==> src/rtl/portfolio_valuator.sv <==
// Portfolio valuator: holds a signed fixed-point weight vector and values each
// accepted price snapshot as sum(weight[i] * price[i]) using one shared
// multiplier (one product per cycle), then rounds and saturates the result.
module portfolio_valuator #(
    parameter int unsigned WIDTH    = 16,
    parameter int unsigned FRAC     = 8,
    parameter int unsigned N_STOCKS = 3
) (
    input  logic                         clk,
    input  logic                         rst,
    input  logic                         load_weights,
    input  logic [N_STOCKS*WIDTH-1:0]    weights,
    output logic                         weights_loaded,
    input  logic                         price_valid,
    input  logic [N_STOCKS*WIDTH-1:0]    prices,
    output logic                         price_ready,
    output logic                         value_valid,
    output logic [WIDTH-1:0]             value,
    input  logic                         value_ready,
    output logic                         overflow
);

    // Accumulator is wide enough that N_STOCKS full-precision products never wrap.
    localparam int unsigned ACC_W = 2 * WIDTH + $clog2(N_STOCKS) + 1;
    localparam int unsigned IDX_W = (N_STOCKS > 1) ? $clog2(N_STOCKS) : 1;
    localparam logic [IDX_W-1:0] LAST_IDX = IDX_W'(N_STOCKS - 1);

    // Rounding constant 2^(FRAC-1); FRAC is assumed to be at least 1.
    localparam logic signed [ACC_W-1:0] HALF = {{(ACC_W-1){1'b0}}, 1'b1} << (FRAC - 1);
    localparam logic signed [ACC_W-1:0] SAT_MAX = {{(ACC_W-WIDTH+1){1'b0}}, {(WIDTH-1){1'b1}}};
    localparam logic signed [ACC_W-1:0] SAT_MIN = {{(ACC_W-WIDTH+1){1'b1}}, {(WIDTH-1){1'b0}}};

    typedef enum logic [1:0] {StIdle, StMac, StRound, StOut} state_e;

    state_e                   state_q;
    logic signed [WIDTH-1:0]  weight_q [N_STOCKS];
    logic signed [WIDTH-1:0]  price_q  [N_STOCKS];
    logic signed [ACC_W-1:0]  acc_q;
    logic [IDX_W-1:0]         idx_q;

    logic signed [2*WIDTH-1:0] product;
    logic signed [ACC_W-1:0]   product_ext;
    logic signed [ACC_W-1:0]   rounded;
    logic [WIDTH-1:0]          value_d;
    logic                      overflow_d;

    // A pending weight load wins over a price handshake in the same cycle.
    assign price_ready = (state_q == StIdle) && weights_loaded && !load_weights;

    // Shared multiplier, sign extension into the accumulator, and round/saturate.
    always_comb begin
        product     = weight_q[idx_q] * price_q[idx_q];
        product_ext = {{(ACC_W-2*WIDTH){product[2*WIDTH-1]}}, product};
        rounded     = (acc_q + HALF) >>> FRAC;
        value_d     = rounded[WIDTH-1:0];
        overflow_d  = 1'b0;
        if (rounded > SAT_MAX) begin
            value_d    = {1'b0, {(WIDTH-1){1'b1}}};
            overflow_d = 1'b1;
        end else if (rounded < SAT_MIN) begin
            value_d    = {1'b1, {(WIDTH-1){1'b0}}};
            overflow_d = 1'b1;
        end
    end

    // Control FSM with registered outputs; reset discards any in-flight snapshot.
    always_ff @(posedge clk) begin
        if (rst) begin
            state_q        <= StIdle;
            acc_q          <= '0;
            idx_q          <= '0;
            weights_loaded <= 1'b0;
            value_valid    <= 1'b0;
            value          <= '0;
            overflow       <= 1'b0;
            for (int i = 0; i < N_STOCKS; i++) begin
                weight_q[i] <= '0;
                price_q[i]  <= '0;
            end
        end else begin
            unique case (state_q)
                StIdle: begin
                    if (load_weights) begin
                        for (int i = 0; i < N_STOCKS; i++) begin
                            weight_q[i] <= weights[i*WIDTH +: WIDTH];
                        end
                        weights_loaded <= 1'b1;
                    end else if (price_valid && price_ready) begin
                        for (int i = 0; i < N_STOCKS; i++) begin
                            price_q[i] <= prices[i*WIDTH +: WIDTH];
                        end
                        acc_q   <= '0;
                        idx_q   <= '0;
                        state_q <= StMac;
                    end
                end
                StMac: begin
                    acc_q <= acc_q + product_ext;
                    if (idx_q == LAST_IDX) begin
                        state_q <= StRound;
                    end else begin
                        idx_q <= idx_q + 1'b1;
                    end
                end
                StRound: begin
                    value       <= value_d;
                    overflow    <= overflow_d;
                    value_valid <= 1'b1;
                    state_q     <= StOut;
                end
                StOut: begin
                    if (value_ready) begin
                        value_valid <= 1'b0;
                        state_q     <= StIdle;
                    end
                end
                default: state_q <= StIdle;
            endcase
        end
    end

endmodule

==> config.mk <==
export PLATFORM = asap7
export DESIGN_NAME = portfolio_valuator
export DESIGN_NICKNAME = d
export VERILOG_FILES = /design/src/rtl/portfolio_valuator.sv
export SDC_FILE = /design/constraint.sdc
export NUM_CORES = 1
export LEC_CHECK = 0
export BUFFER_PORTS_ARGS = -buffer_cell BUFx2_ASAP7_75t_R
export CELL_PAD_IN_SITES_DETAIL_PLACEMENT = 0
export CELL_PAD_IN_SITES_GLOBAL_PLACEMENT = 1
export CORE_ASPECT_RATIO = 2
export CORE_MARGIN = 2.5
export CORE_UTILIZATION = 40
export CORNER = TC
export DETAILED_ROUTE_END_ITERATION = 10
export PLACE_DENSITY = 0.82
export SYNTH_ARGS = -nofsm -noshare
export SYNTH_HDL_FRONTEND = slang
export SYNTH_SLANG_ARGS = --single-unit
==> constraint.sdc <==
# times in ps, capacitances in fF
create_clock -name clk -period 3210 [get_ports clk]
set_input_delay 642 -clock clk [delete_from_list [all_inputs] [get_ports clk]]
set_output_delay 642 -clock clk [all_outputs]
set_load 3 [all_outputs]
Yosys cells after proc, flatten, opt, wreduce, memory -nomap -nowiden:

Memories as Yosys holds them, arrays and structs flattened. A register that Yosys moved wholly into a read port is not among the register bits.
Cells that the tools add are included.

* add/subtract/negate cells: 3
* multiply operators: 1
* $lt $le $gt $ge: 2
* equal/unequal tests: 9
* multiplexer cells: 39
* bitwise gates (word level): 6
* reductions and logical operators: 12

Operators by type and width (count)
* two-way mux 16 bit: 8
* two-way mux 35 bit: 2
* case mux 35 bit (2 select lines): 1
* adder 35 x 32 -> 35 bit: 1
* adder 35 x 9 -> 35 bit, second input constant: 1
* multiplier 16 x 16 -> 32 bit: 1
* > comparator 27 x 16 -> 1 bit, second input constant: 1
* less-than comparator 27 x 16 -> 1 bit, second input constant: 1
* two-way mux 2 bit: 11
* two-way mux 1 bit: 14
* inequality test 2 bit, second input constant: 4
* case mux 2 bit (4 select lines): 1
* AND reduction 4 bit: 2
* equality test 2 bit, second input constant: 3
* OR 1 bit: 6
* case mux 2 bit (2 select lines): 1
* AND reduction 2 bit: 2
* nonzero test 2 bit: 2
* logical AND 1 bit: 3
* AND reduction 3 bit: 1
* adder 2 x 1 -> 2 bit, second input constant: 1
* equality test 2 x 1 -> 1 bit, second input constant: 1
* logical NOT 2 bit: 1
* inequality test 2 x 1 -> 1 bit, second input constant: 1
* 2 further kinds: 2

* flip-flop bits (word level): 58
* memory bits (writable): 96
* input bits: 101
* memories: 2

Memory list
* price_q: words 3, width 16, rd ports 1, clocked after Yosys merged registers in 1, wr ports 3, line 37 `logic signed [WIDTH-1:0] price_q [N_STOCKS];`
* weight_q: words 3, width 16, rd ports 1, clocked after Yosys merged registers in 1, wr ports 3, line 36 `logic signed [WIDTH-1:0] weight_q [N_STOCKS];`

Depth between registers and ports, before layout:

Gate-level depths: netlist of the first run.

* depth in word-level cells: 10
* gate-level depth with buffers: 32
* mapped depth without buffers: 26

Least setup slack after synthesis of the first run:

Ideal clock, no wire load.

* path type: input-to-output
* start point: input load_weights
* end point: output price_ready
* arrival: 700.2 ps
* data required time: 2568.0 ps
* slack: 1867.8 ps
* cell stages on the path: 2
* buffers on the path: 0
* cells stage by stage: OR4x1 -> INVx1

* cells in the longest elaborated chain, start to end: 2

Ends and longest elaborated chain
* start: declaration: line 11 `input logic load_weights,`
* logical NOT 1 bit: line 48 `assign price_ready = (state_q == StIdle) && weights_loaded && !load_weights;`
* logical AND 1 bit: line 48
* end: declaration: line 16 `output logic price_ready,`

Every way passes these cells.

Final worst setup path of the first run:

Same ends and word-level chain as after synthesis.

==> results.json, run 1 <==
{
  "dominantRegCellSynth": "DFFHQNx1",
  "post-route-min-period_ps": 1379,
  "maxSlewViolCount": 0,
  "fillers": 3375,
  "endpoint_kind": "output pin",
  "hp-start": "weight_q[2][15]",
  "worstPathRequired_ps": 2568,
  "async_reset_ff_share_pct": 0,
  "syn-num-nets": 2730,
  "r2r_end": "acc_q[28]",
  "grt_pass1_vias": 18497,
  "r2r_setup_slack_ps": 1983,
  "die_x_um": 23.4,
  "cp_num_buf_inv": 3,
  "postLayoutSetupSlackWorst_ps": 1831,
  "fp.dieH_um": 41.9,
  "num_vias": 18226,
  "cts_root_buffer": "BUFx8",
  "crit_path_cell_trace": "BUFx2 > OR4x1 > INVx1 > BUFx2",
  "htree_num_levels": 4,
  "crit_path_start": "load_weights",
  "synth_seq_cells": 156,
  "avgSynthCellArea_um2": 0.116,
  "fin_crit_sh_pct": 43.0,
  "clockBufferDepth": 2,
  "core-area_um2": 669,
  "yosys.cell_count.top_type": "INVx1",
  "worst_path_largest_cell_delay_ps": 37,
  "yosysTopAreaCellShare_pct": 21.1,
  "drt_iter0_markers": 353,
  "grt_use_total_pct": 7.60,
  "slew_headroom_pct": 23.2,
  "power_density_nw_per_um2": 788,
  "clk_pin_slew_ps": 15,
  "wl_m4_um": 441,
  "multiInputGateArea_um2": 193,
  "ir_drop_v": 0.000529,
  "cts_tree": "built",
  "fin_worst_skew_ps": 14.8,
  "crit_type": "input pin to output pin",
  "ys_warn_count": 3,
  "ys_seq_area_share_pct": 16.7,
  "crit_cells": 4,
  "via_per_inst": 6.85,
  "leakagePower_nw": 286,
  "area_growth_pct": 6.11,
  "place_ws_ps": 1829,
  "cpLargestDelayFamily": "buffers and inverters",
  "wire_per_inst_um": 2.30,
  "cts.sinks": 156,
  "synthCells": 2347,
  "max_freq_mhz": 725,
  "drive_gt1_share_pct": 34.2,
  "yosys-top-cells-area": "FAx1, DFFHQNx1, INVx1",
  "num_antenna_cells": 0,
  "ant_nets": 0,
  "r2r_cells": 26,
  "drt-total-wl_um": 6130,
  "grt_max_degree": 96,
  "hold_violations": 0,
  "postCtsHoldBufs": 0,
  "synthesis.area_um2": 272,
  "crit_path_start_kind": "input pin",
  "yosysTopAreaCell": "FAx1",
  "tightest_slew_ps": 246,
  "seq_area_um2": 45.5,
  "numCtsBuffers": 17,
  "ios": 121,
  "setup-violations-final": 0,
  "die_area_um2": 982,
  "rows": 135,
  "crit_top_cell": "BUFx2",
  "portBuffers": 120,
  "route.detailed.drc": 0,
  "critPathSlowestCell": "OR4x1",
  "gr-total-overflow": 0,
  "instances_no_fill": 2659,
  "drv_cap": 0,
  "setup_tns_ps": 0,
  "place.gp.congestion": 0.588,
  "rsz0062_at_grt": "no",
  "hpwlAfterDp_um": 5200,
  "hp-class": "register to register",
  "postCtsSetupBuffers": 0,
  "start_util_pct": 40.7,
  "worstPathArrival_ps": 737,
  "dr.pass1.iters": 4,
  "post_cts_resized": 0,
  "path_max_fanout": 2,
  "final_nets": 2759,
  "status": "finished, final reports clean",
  "synth_commonest_cells": "INVx1, FAx1, AND2x2",
  "dp.cells": 2627,
  "crit_path_end": "price_ready",
  "grt_pass1_wl_um": 9580,
  "m2_length_um": 1650,
  "insertion_delay_ps": 88,
  "synth.distinct_cells": 47,
  "wl_m3_um": 3820
}
==> registers in the layout (all words and copies together) (netlist names), named ones only <==
name / count
weight_q: 48
overflow: 1
acc_q: 35
value: 16
idx_q: 2
price_q: 48
value_valid: 1
state_q: 2
weights_loaded: 1
==> final cells by class <==
class	instances	share of cell area, %
clock buffers	22	2.23
clock inverters	10	0.596
inverters	553	8.41
multi-input cells	1517	66.8
flip-flops and latches	156	15.8
well taps	270	2.73
repair buffers	131	3.44
==> tightest hold or removal path: cells and delay by family (launching register included) <==
kind / cells / cell delay (ps)
AOI/OAI and AO/OA: 1 / 22
buffers and inverters: 1 / 10
DFF: 1 / 48
==> layer usage <==
metal / part of all wire, % / vias to the layer above / global-route usage [%]
M1: - / 6703 / -
M2: 27 / 10680 / 11.9
M3: 62 / 715 / 19.7
M4: 7.2 / 128 / 2.20
M5: 3.6 / 0 / 2.23
M6: 0 / 0 / 0
M7: 0 / - / 0
==> power by group <==
group | switching, mW | internal (mW) | total (mW)
logic | 0.0522 | 0.0363 | 0.0887
registers | 0.00264 | 0.0621 | 0.0648
clock network | 0.0293 | 0.0447 | 0.0740
==> worst min path at each step <==
stage,to,slack (ps),depth (start not counted)
6_report,weight_q[2][15],66,2
5_1_grt,weight_q[2][15],68,2
4_1_cts,weight_q[1][9],66,2
3_5_place_dp,weight_q[1][9],66,2
3_3_place_gp,weight_q[2][13],66,2
2_1_floorplan,acc_q[24],62,1
==> layout by cell type (no fill, tap or decap), types with 23 or more instances in the layout <==
cell	n
INVx1	550
FAx1	282
AND2x2	230
NAND2x1	164
DFFHQNx1	155
BUFx2	122
NOR2x1	82
XOR2x2	80
XNOR2x2	79
OA21x2	78
OA211x2	70
OR3x1	65
AO22x1	56
AND3x1	52
AO21x1	48
MAJx2	42
OR2x2	37
AOI21x1	23
==> cells by family (layout without fill, tap and decap cells) <==
group	count (synthesis)	after routing	share of synthesized area [%]
compound gates	370	370	16.7
buf+inv	674	716	12.4
xor+xnor	159	159	9.37
flops	156	156	16.7
simple gates	664	664	21.7
fa+ha+maj	324	324	23.2
==> stage by stage <==
step                util, %  power (mW)  hold WS [ps]  area, um^2
floorplan                 -       0.144          62.1         272
global placement       41.9       0.154          65.9         280
detailed placement     41.9       0.155          65.9         281
CTS                    43.2       0.228          66.4         289
global route           43.2       0.234          67.6         289
finish                 43.2       0.228          66.3         289
Note: power is estimated with default switching activity, not from simulation.
==> run 2: changes to the inputs <==
==> constraint.sdc (replaced) <==
# times in ps, capacitances in fF
create_clock -name clk -period 1280 [get_ports clk]
set_input_delay 256 -clock clk [delete_from_list [all_inputs] [get_ports clk]]
set_output_delay 256 -clock clk [all_outputs]
set_load 3 [all_outputs]
==> run 2 against run 1 <==
Final cell count increased by 0.15%. Highest routed layer unchanged. Count of clock-buffer cells in the layout decreased by 4. Sequential cell count unchanged. Critical endpoint is now acc_q[34]. Cell area increased by 0.26%. Sequential power increased to 2.5 times the previous value. Register-to-register slack got worse by 1900 ps. Clock power increased by 140%. Critical path depth increased by 18.
==> results.json, run 2 (synthesis gave the netlist of run 1 again) <==
{
  "holdPathEnd": "weight_q[2][13]",
  "tightest_slew_ps": 227,
  "status": "finished, final reports clean",
  "die_x_um": 23.4,
  "drt_iter0_markers": 373,
  "grt_use_total_pct": 7.82,
  "hpwlAfterDp_um": 5420,
  "start_util_pct": 40.7,
  "post_cts_resized": 0,
  "setup-violations-final": 0,
  "grt_pass1_vias": 18432,
  "insertion_delay_ps": 89,
  "cts.sinks": 156,
  "endpoint_kind": "register",
  "hold_depth": 2,
  "setup_tns_ps": 0,
  "rsz0062_at_grt": "no",
  "drv_cap": 0,
  "post-route-min-period_ps": 1246,
  "fin_area_um2": 290,
  "mostFrequentLayoutCell": "INVx1",
  "ios": 121,
  "hp-start": "weight_q[2][13]",
  "path_max_fanout": 58,
  "top_usage_layer": "M3",
  "cts_root_buffer": "BUFx8",
  "postCtsHoldBufs": 0,
  "hold_violations": 0,
  "route.detailed.drc": 0,
  "grt_pass1_wl_um": 9780,
  "grt.m4_usage_pct": 2.12,
  "gr-total-overflow": 0,
  "reg_top3": "price_q: 48 flops, weight_q: 48 flops, acc_q: 35 flops",
  "r2r_setup_slack_ps": 34,
  "fin_crit_sh_pct": 97.3,
  "core-area_um2": 669,
  "grt_max_degree": 84,
  "worstPathArrival_ps": 1309,
  "most-common-layout-cells": "INVx1, FAx1, AND2x2, NAND2x1, DFFHQNx1",
  "grt_use_m3_pct": 20.5,
  "crit_type": "register to register",
  "via_per_inst": 6.79,
  "place.gp.congestion": 0.596,
  "num_vias": 18090,
  "die_area_um2": 982,
  "max_freq_mhz": 803,
  "hp-class": "register to register",
  "htree_num_levels": 4,
  "cts_tree": "built",
  "portBuffers": 120,
  "wire_per_inst_um": 2.37,
  "r2r_cells": 22,
  "r2r_end": "acc_q[34]",
  "maxSlewViolCount": 0,
  "num_antenna_cells": 0,
  "ir_drop_v": 0.00130,
  "crit_path_start_kind": "register",
  "rows": 135,
  "dr.pass1.iters": 4,
  "dpl_cell_area_um2": 281,
  "fillers": 3424,
  "drive_gt1_share_pct": 34.4,
  "worstPathRequired_ps": 1343,
  "fp.dieH_um": 41.9,
  "area_growth_pct": 6.39,
  "final_nets": 2763,
  "postCtsSetupBuffers": 0,
  "clockBufferDepth": 2,
  "fin_worst_skew_ps": 14.6,
  "slew_headroom_pct": 28.9,
  "hold_ws_ps": 66.1,
  "numCtsBuffers": 17,
  "drt-total-wl_um": 6310,
  "leakagePower_nw": 286,
  "ant_nets": 0,
  "clk_pin_slew_ps": 14,
  "m2_usage_pct": 12.0,
  "power_density_nw_per_um2": 1940
}
[run 2: changes by cell type in the layout (fill, tap and decap cells not counted), moves of 2 or more]
cell / change
BUFx3: +4
CKINVDCx8: +2
CKINVDCx6p67: +2
BUFx24: -2
BUFx2: -2
[run 2: cell type report]
type / count / area (um^2) / area share (%)
sequential: 156 / 45.5 / 15.7
timing repair buffer: 135 / 10.4 / 3.58
clock inverter: 14 / 3.09 / 1.07
multi-input combinational: 1517 / 193 / 66.7
inverter: 553 / 24.3 / 8.38
tap: 270 / 7.87 / 2.72
clock buffer: 18 / 5.42 / 1.87
[run 2: metrics by stage]
step / setup WS [ps] / utilization [%] / instances / power (mW)
6_report: 34.4 / 43.3 / 2663 / 0.561
5_1_grt: 2.06 / 43.3 / 2663 / 0.578
4_1_cts: 54.6 / 43.3 / 2663 / 0.564
3_5_place_dp: 55.5 / 42.0 / 2631 / 0.390
3_3_place_gp: 74.2 / 41.9 / 2629 / 0.388
2_1_floorplan: 136 / - / 2347 / 0.362
[run 2: report_power, final]
part	total [mW]	switching, mW	internal, mW
logic	0.223	0.131	0.0912
clock network	0.176	0.0772	0.0985
registers	0.162	0.00659	0.156
[run 2: critical path, cell delays in order, from the launching register on]
cell	delay (ps)
DFFHQNx2	56
BUFx6f	34
INVx4	56
OR3x1	52
NAND2x1	91
XNOR2x2	58
XNOR2x2	36
AND2x2	36
OA21x2	31
AO21x1	22
AND2x2	37
FAx1	164
FAx1	113
FAx1	65
INVx1	24
FAx1	92
XNOR2x2	54
INVx1	12
NAND2x1	15
OR3x1	31
OA211x2	39
OA33x2	38
NAND3x1	19
[run 2: metal layers]
metal / up-vias / wire [um] / part of all wire (%)
M1: 6713 / - / -
M4: 123 / 436 / 6.9
M3: 757 / 3970 / 63
M5: 0 / 247 / 3.9
M6: 0 / 0 / 0
M7: - / 0 / 0
M2: 10497 / 1650 / 26
[run 2: how the worst max path moves through the flow]
stage | start | endpoint | slack (ps)
detailed placement | register | acc_q[34] | 55
global placement | register | acc_q[34] | 74
CTS | register | acc_q[34] | 55
finish | register | acc_q[34] | 34
global route | register | acc_q[33] | 2
floorplan | register | acc_q[28] | 136
==> run 3: changes to the inputs <==
==> constraint.sdc (replaced) <==
# times in ps, capacitances in fF
create_clock -name clk -period 1230 [get_ports clk]
set_input_delay 246 -clock clk [delete_from_list [all_inputs] [get_ports clk]]
set_output_delay 246 -clock clk [all_outputs]
set_load 3 [all_outputs]
==> run 3 against run 2 <==
Die area stayed put. Routed wire length about the same. Sequential power rose by 4%. Clock skew is 5.5 ps higher. Global-route usage hardly changed. Via count rose by 0.71%. Register-to-register slack improved by 12 ps. Setup slack improved by 12 ps. Critical path type unchanged.
==> results.json, run 3 (synthesis gave the netlist of run 1 again) <==
{
  "status": "finished, final reports clean",
  "drive_gt1_share_pct": 34.7,
  "hold_violations": 0,
  "num_antenna_cells": 0,
  "drt_iter0_markers": 428,
  "num_vias": 18218,
  "cts_root_buffer": "BUFx8",
  "seq_area_um2": 45.5,
  "drv_cap": 0,
  "drt-total-wl_um": 6310,
  "rsz0062_at_grt": "no",
  "grt_pass1_wl_um": 9820,
  "multiInputGateArea_um2": 193,
  "total_power_mw": 0.595,
  "setup-violations-final": 0,
  "hold_ws_ps": 66.3,
  "hpwlAfterDp_um": 5420,
  "htree_num_levels": 4,
  "via_per_inst": 6.81,
  "cts.sinks": 156,
  "instances_no_fill": 2674,
  "tightest_slew_ps": 238,
  "crit_type": "register to register",
  "clockBufferDepth": 2,
  "die_area_um2": 982,
  "crit_path_end": "acc_q[28]",
  "rows": 135,
  "numCtsBuffers": 17,
  "reg_top3": "price_q: 48 flops, weight_q: 48 flops, acc_q: 35 flops",
  "route.detailed.drc": 0,
  "r2r_setup_slack_ps": 46,
  "endpoint_kind": "register",
  "dr.pass1.iters": 4,
  "path_max_fanout": 44,
  "gr-total-overflow": 0,
  "worstPathRequired_ps": 1292,
  "dp.cells": 2638,
  "ant_nets": 0,
  "area_growth_pct": 6.74,
  "r2r_end": "acc_q[28]",
  "fillers": 3400,
  "max_freq_mhz": 845,
  "die_x_um": 23.4,
  "mostFrequentLayoutCell": "INVx1",
  "fin_crit_sh_pct": 96.2,
  "grt_pass1_vias": 18658,
  "leakagePower_nw": 288,
  "slew_headroom_pct": 25.8,
  "place.gp.congestion": 0.594,
  "final_nets": 2774,
  "setup_tns_ps": 0,
  "most-common-layout-cells": "INVx1, FAx1, AND2x2, NAND2x1, DFFHQNx1",
  "worstPathArrival_ps": 1245,
  "fin_worst_skew_ps": 20.1,
  "hp-class": "register to register",
  "insertion_delay_ps": 94,
  "maxSlewViolCount": 0,
  "wire_per_inst_um": 2.36,
  "cts_tree": "built",
  "ios": 121,
  "fp.dieH_um": 41.9,
  "portBuffers": 120,
  "post-route-min-period_ps": 1184,
  "power_density_nw_per_um2": 2050,
  "r2r_cells": 23,
  "clk_pin_slew_ps": 14,
  "core-area_um2": 669,
  "crit_path_start_kind": "register",
  "ir_drop_v": 0.00111,
  "grt_use_total_pct": 7.84,
  "grt_max_degree": 89,
  "start_util_pct": 40.7
}
-- run 3: cell types whose count changed in the layout (fill, tap and decap cells not counted), sizes merged --
cell     delta
INV         +1
CKINVDC     -2
BUF        +12
-- run 3: critical path: stages, from the launching register on --
cell	delay, ps
DFFHQNx2	94
INVx4	58
OR3x1	48
NAND2x1	82
NAND2x1	29
FAx1	69
FAx1	84
XOR2x2	46
XOR2x2	38
FAx1	43
INVx1	21
FAx1	98
XNOR2x2	52
INVx1	12
NAND2x1	13
OR5x1	58
OA211x2	39
OR3x1	32
AO33x2	41
AO221x2	46
AO211x2	29
AO32x1	45
OR4x1	47
NAND3x1	19
-- run 3: worst min-delay path by stage --
stage | start | end | slack (ps) | depth (start not counted)
after floorplan | acc_q[24] | acc_q[24] | 62 | 1
after global placement | weight_q[1][13] | weight_q[1][13] | 66 | 2
after detailed placement | weight_q[1][15] | weight_q[1][15] | 66 | 2
after CTS | weight_q[1][15] | weight_q[1][15] | 66 | 2
after global routing | weight_q[1][15] | weight_q[1][15] | 68 | 2
final | weight_q[2][15] | weight_q[2][15] | 66 | 2
-- run 3: final cells by class --
type / count / share of cell area [%]
well taps: 270 / 2.71
clock inverters: 13 / 0.823
multi-input cells: 1517 / 66.5
flip-flops and latches: 156 / 15.7
clock buffers: 19 / 2.13
repair buffers: 146 / 3.85
inverters: 553 / 8.36
-- run 3: power by group --
group	switching, mW	internal [mW]
logic	0.137	0.0962
clock network	0.0779	0.115
registers	0.00684	0.162
total	0.222	0.373
-- run 3: repair_timing --
| action | 4_1_cts | 5_1_grt |
|---|---|---|
| setup buffers | 0 | 4 |
| resized for setup | 0 | 1 |
| hold buffers | 0 | 0 |
| endpoints found under the setup margin | 0 | 2 |
-- run 3: per-layer routing --
| metal | vias up | wire length [um] | global-route usage (%) |
|---|---|---|---|
| M7 | - | 0 | 0 |
| M6 | 0 | 0 | 0 |
| M5 | 0 | 216 | 2.27 |
| M4 | 121 | 423 | 2.14 |
| M3 | 742 | 4030 | 20.9 |
| M2 | 10622 | 1640 | 11.8 |
| M1 | 6733 | - | - |
-- run 3: through the flow --
| step | util [%] | cell area (um^2) | setup WS [ps] |
|---|---|---|---|
| finish | 43.4 | 291 | 46.2 |
| global route | 43.4 | 291 | 3.93 |
| CTS | 43.4 | 290 | 39.8 |
| detailed placement | 42.1 | 282 | 44.0 |
| global placement | 42.0 | 281 | 63.6 |
| floorplan | - | 272 | 86.1 |
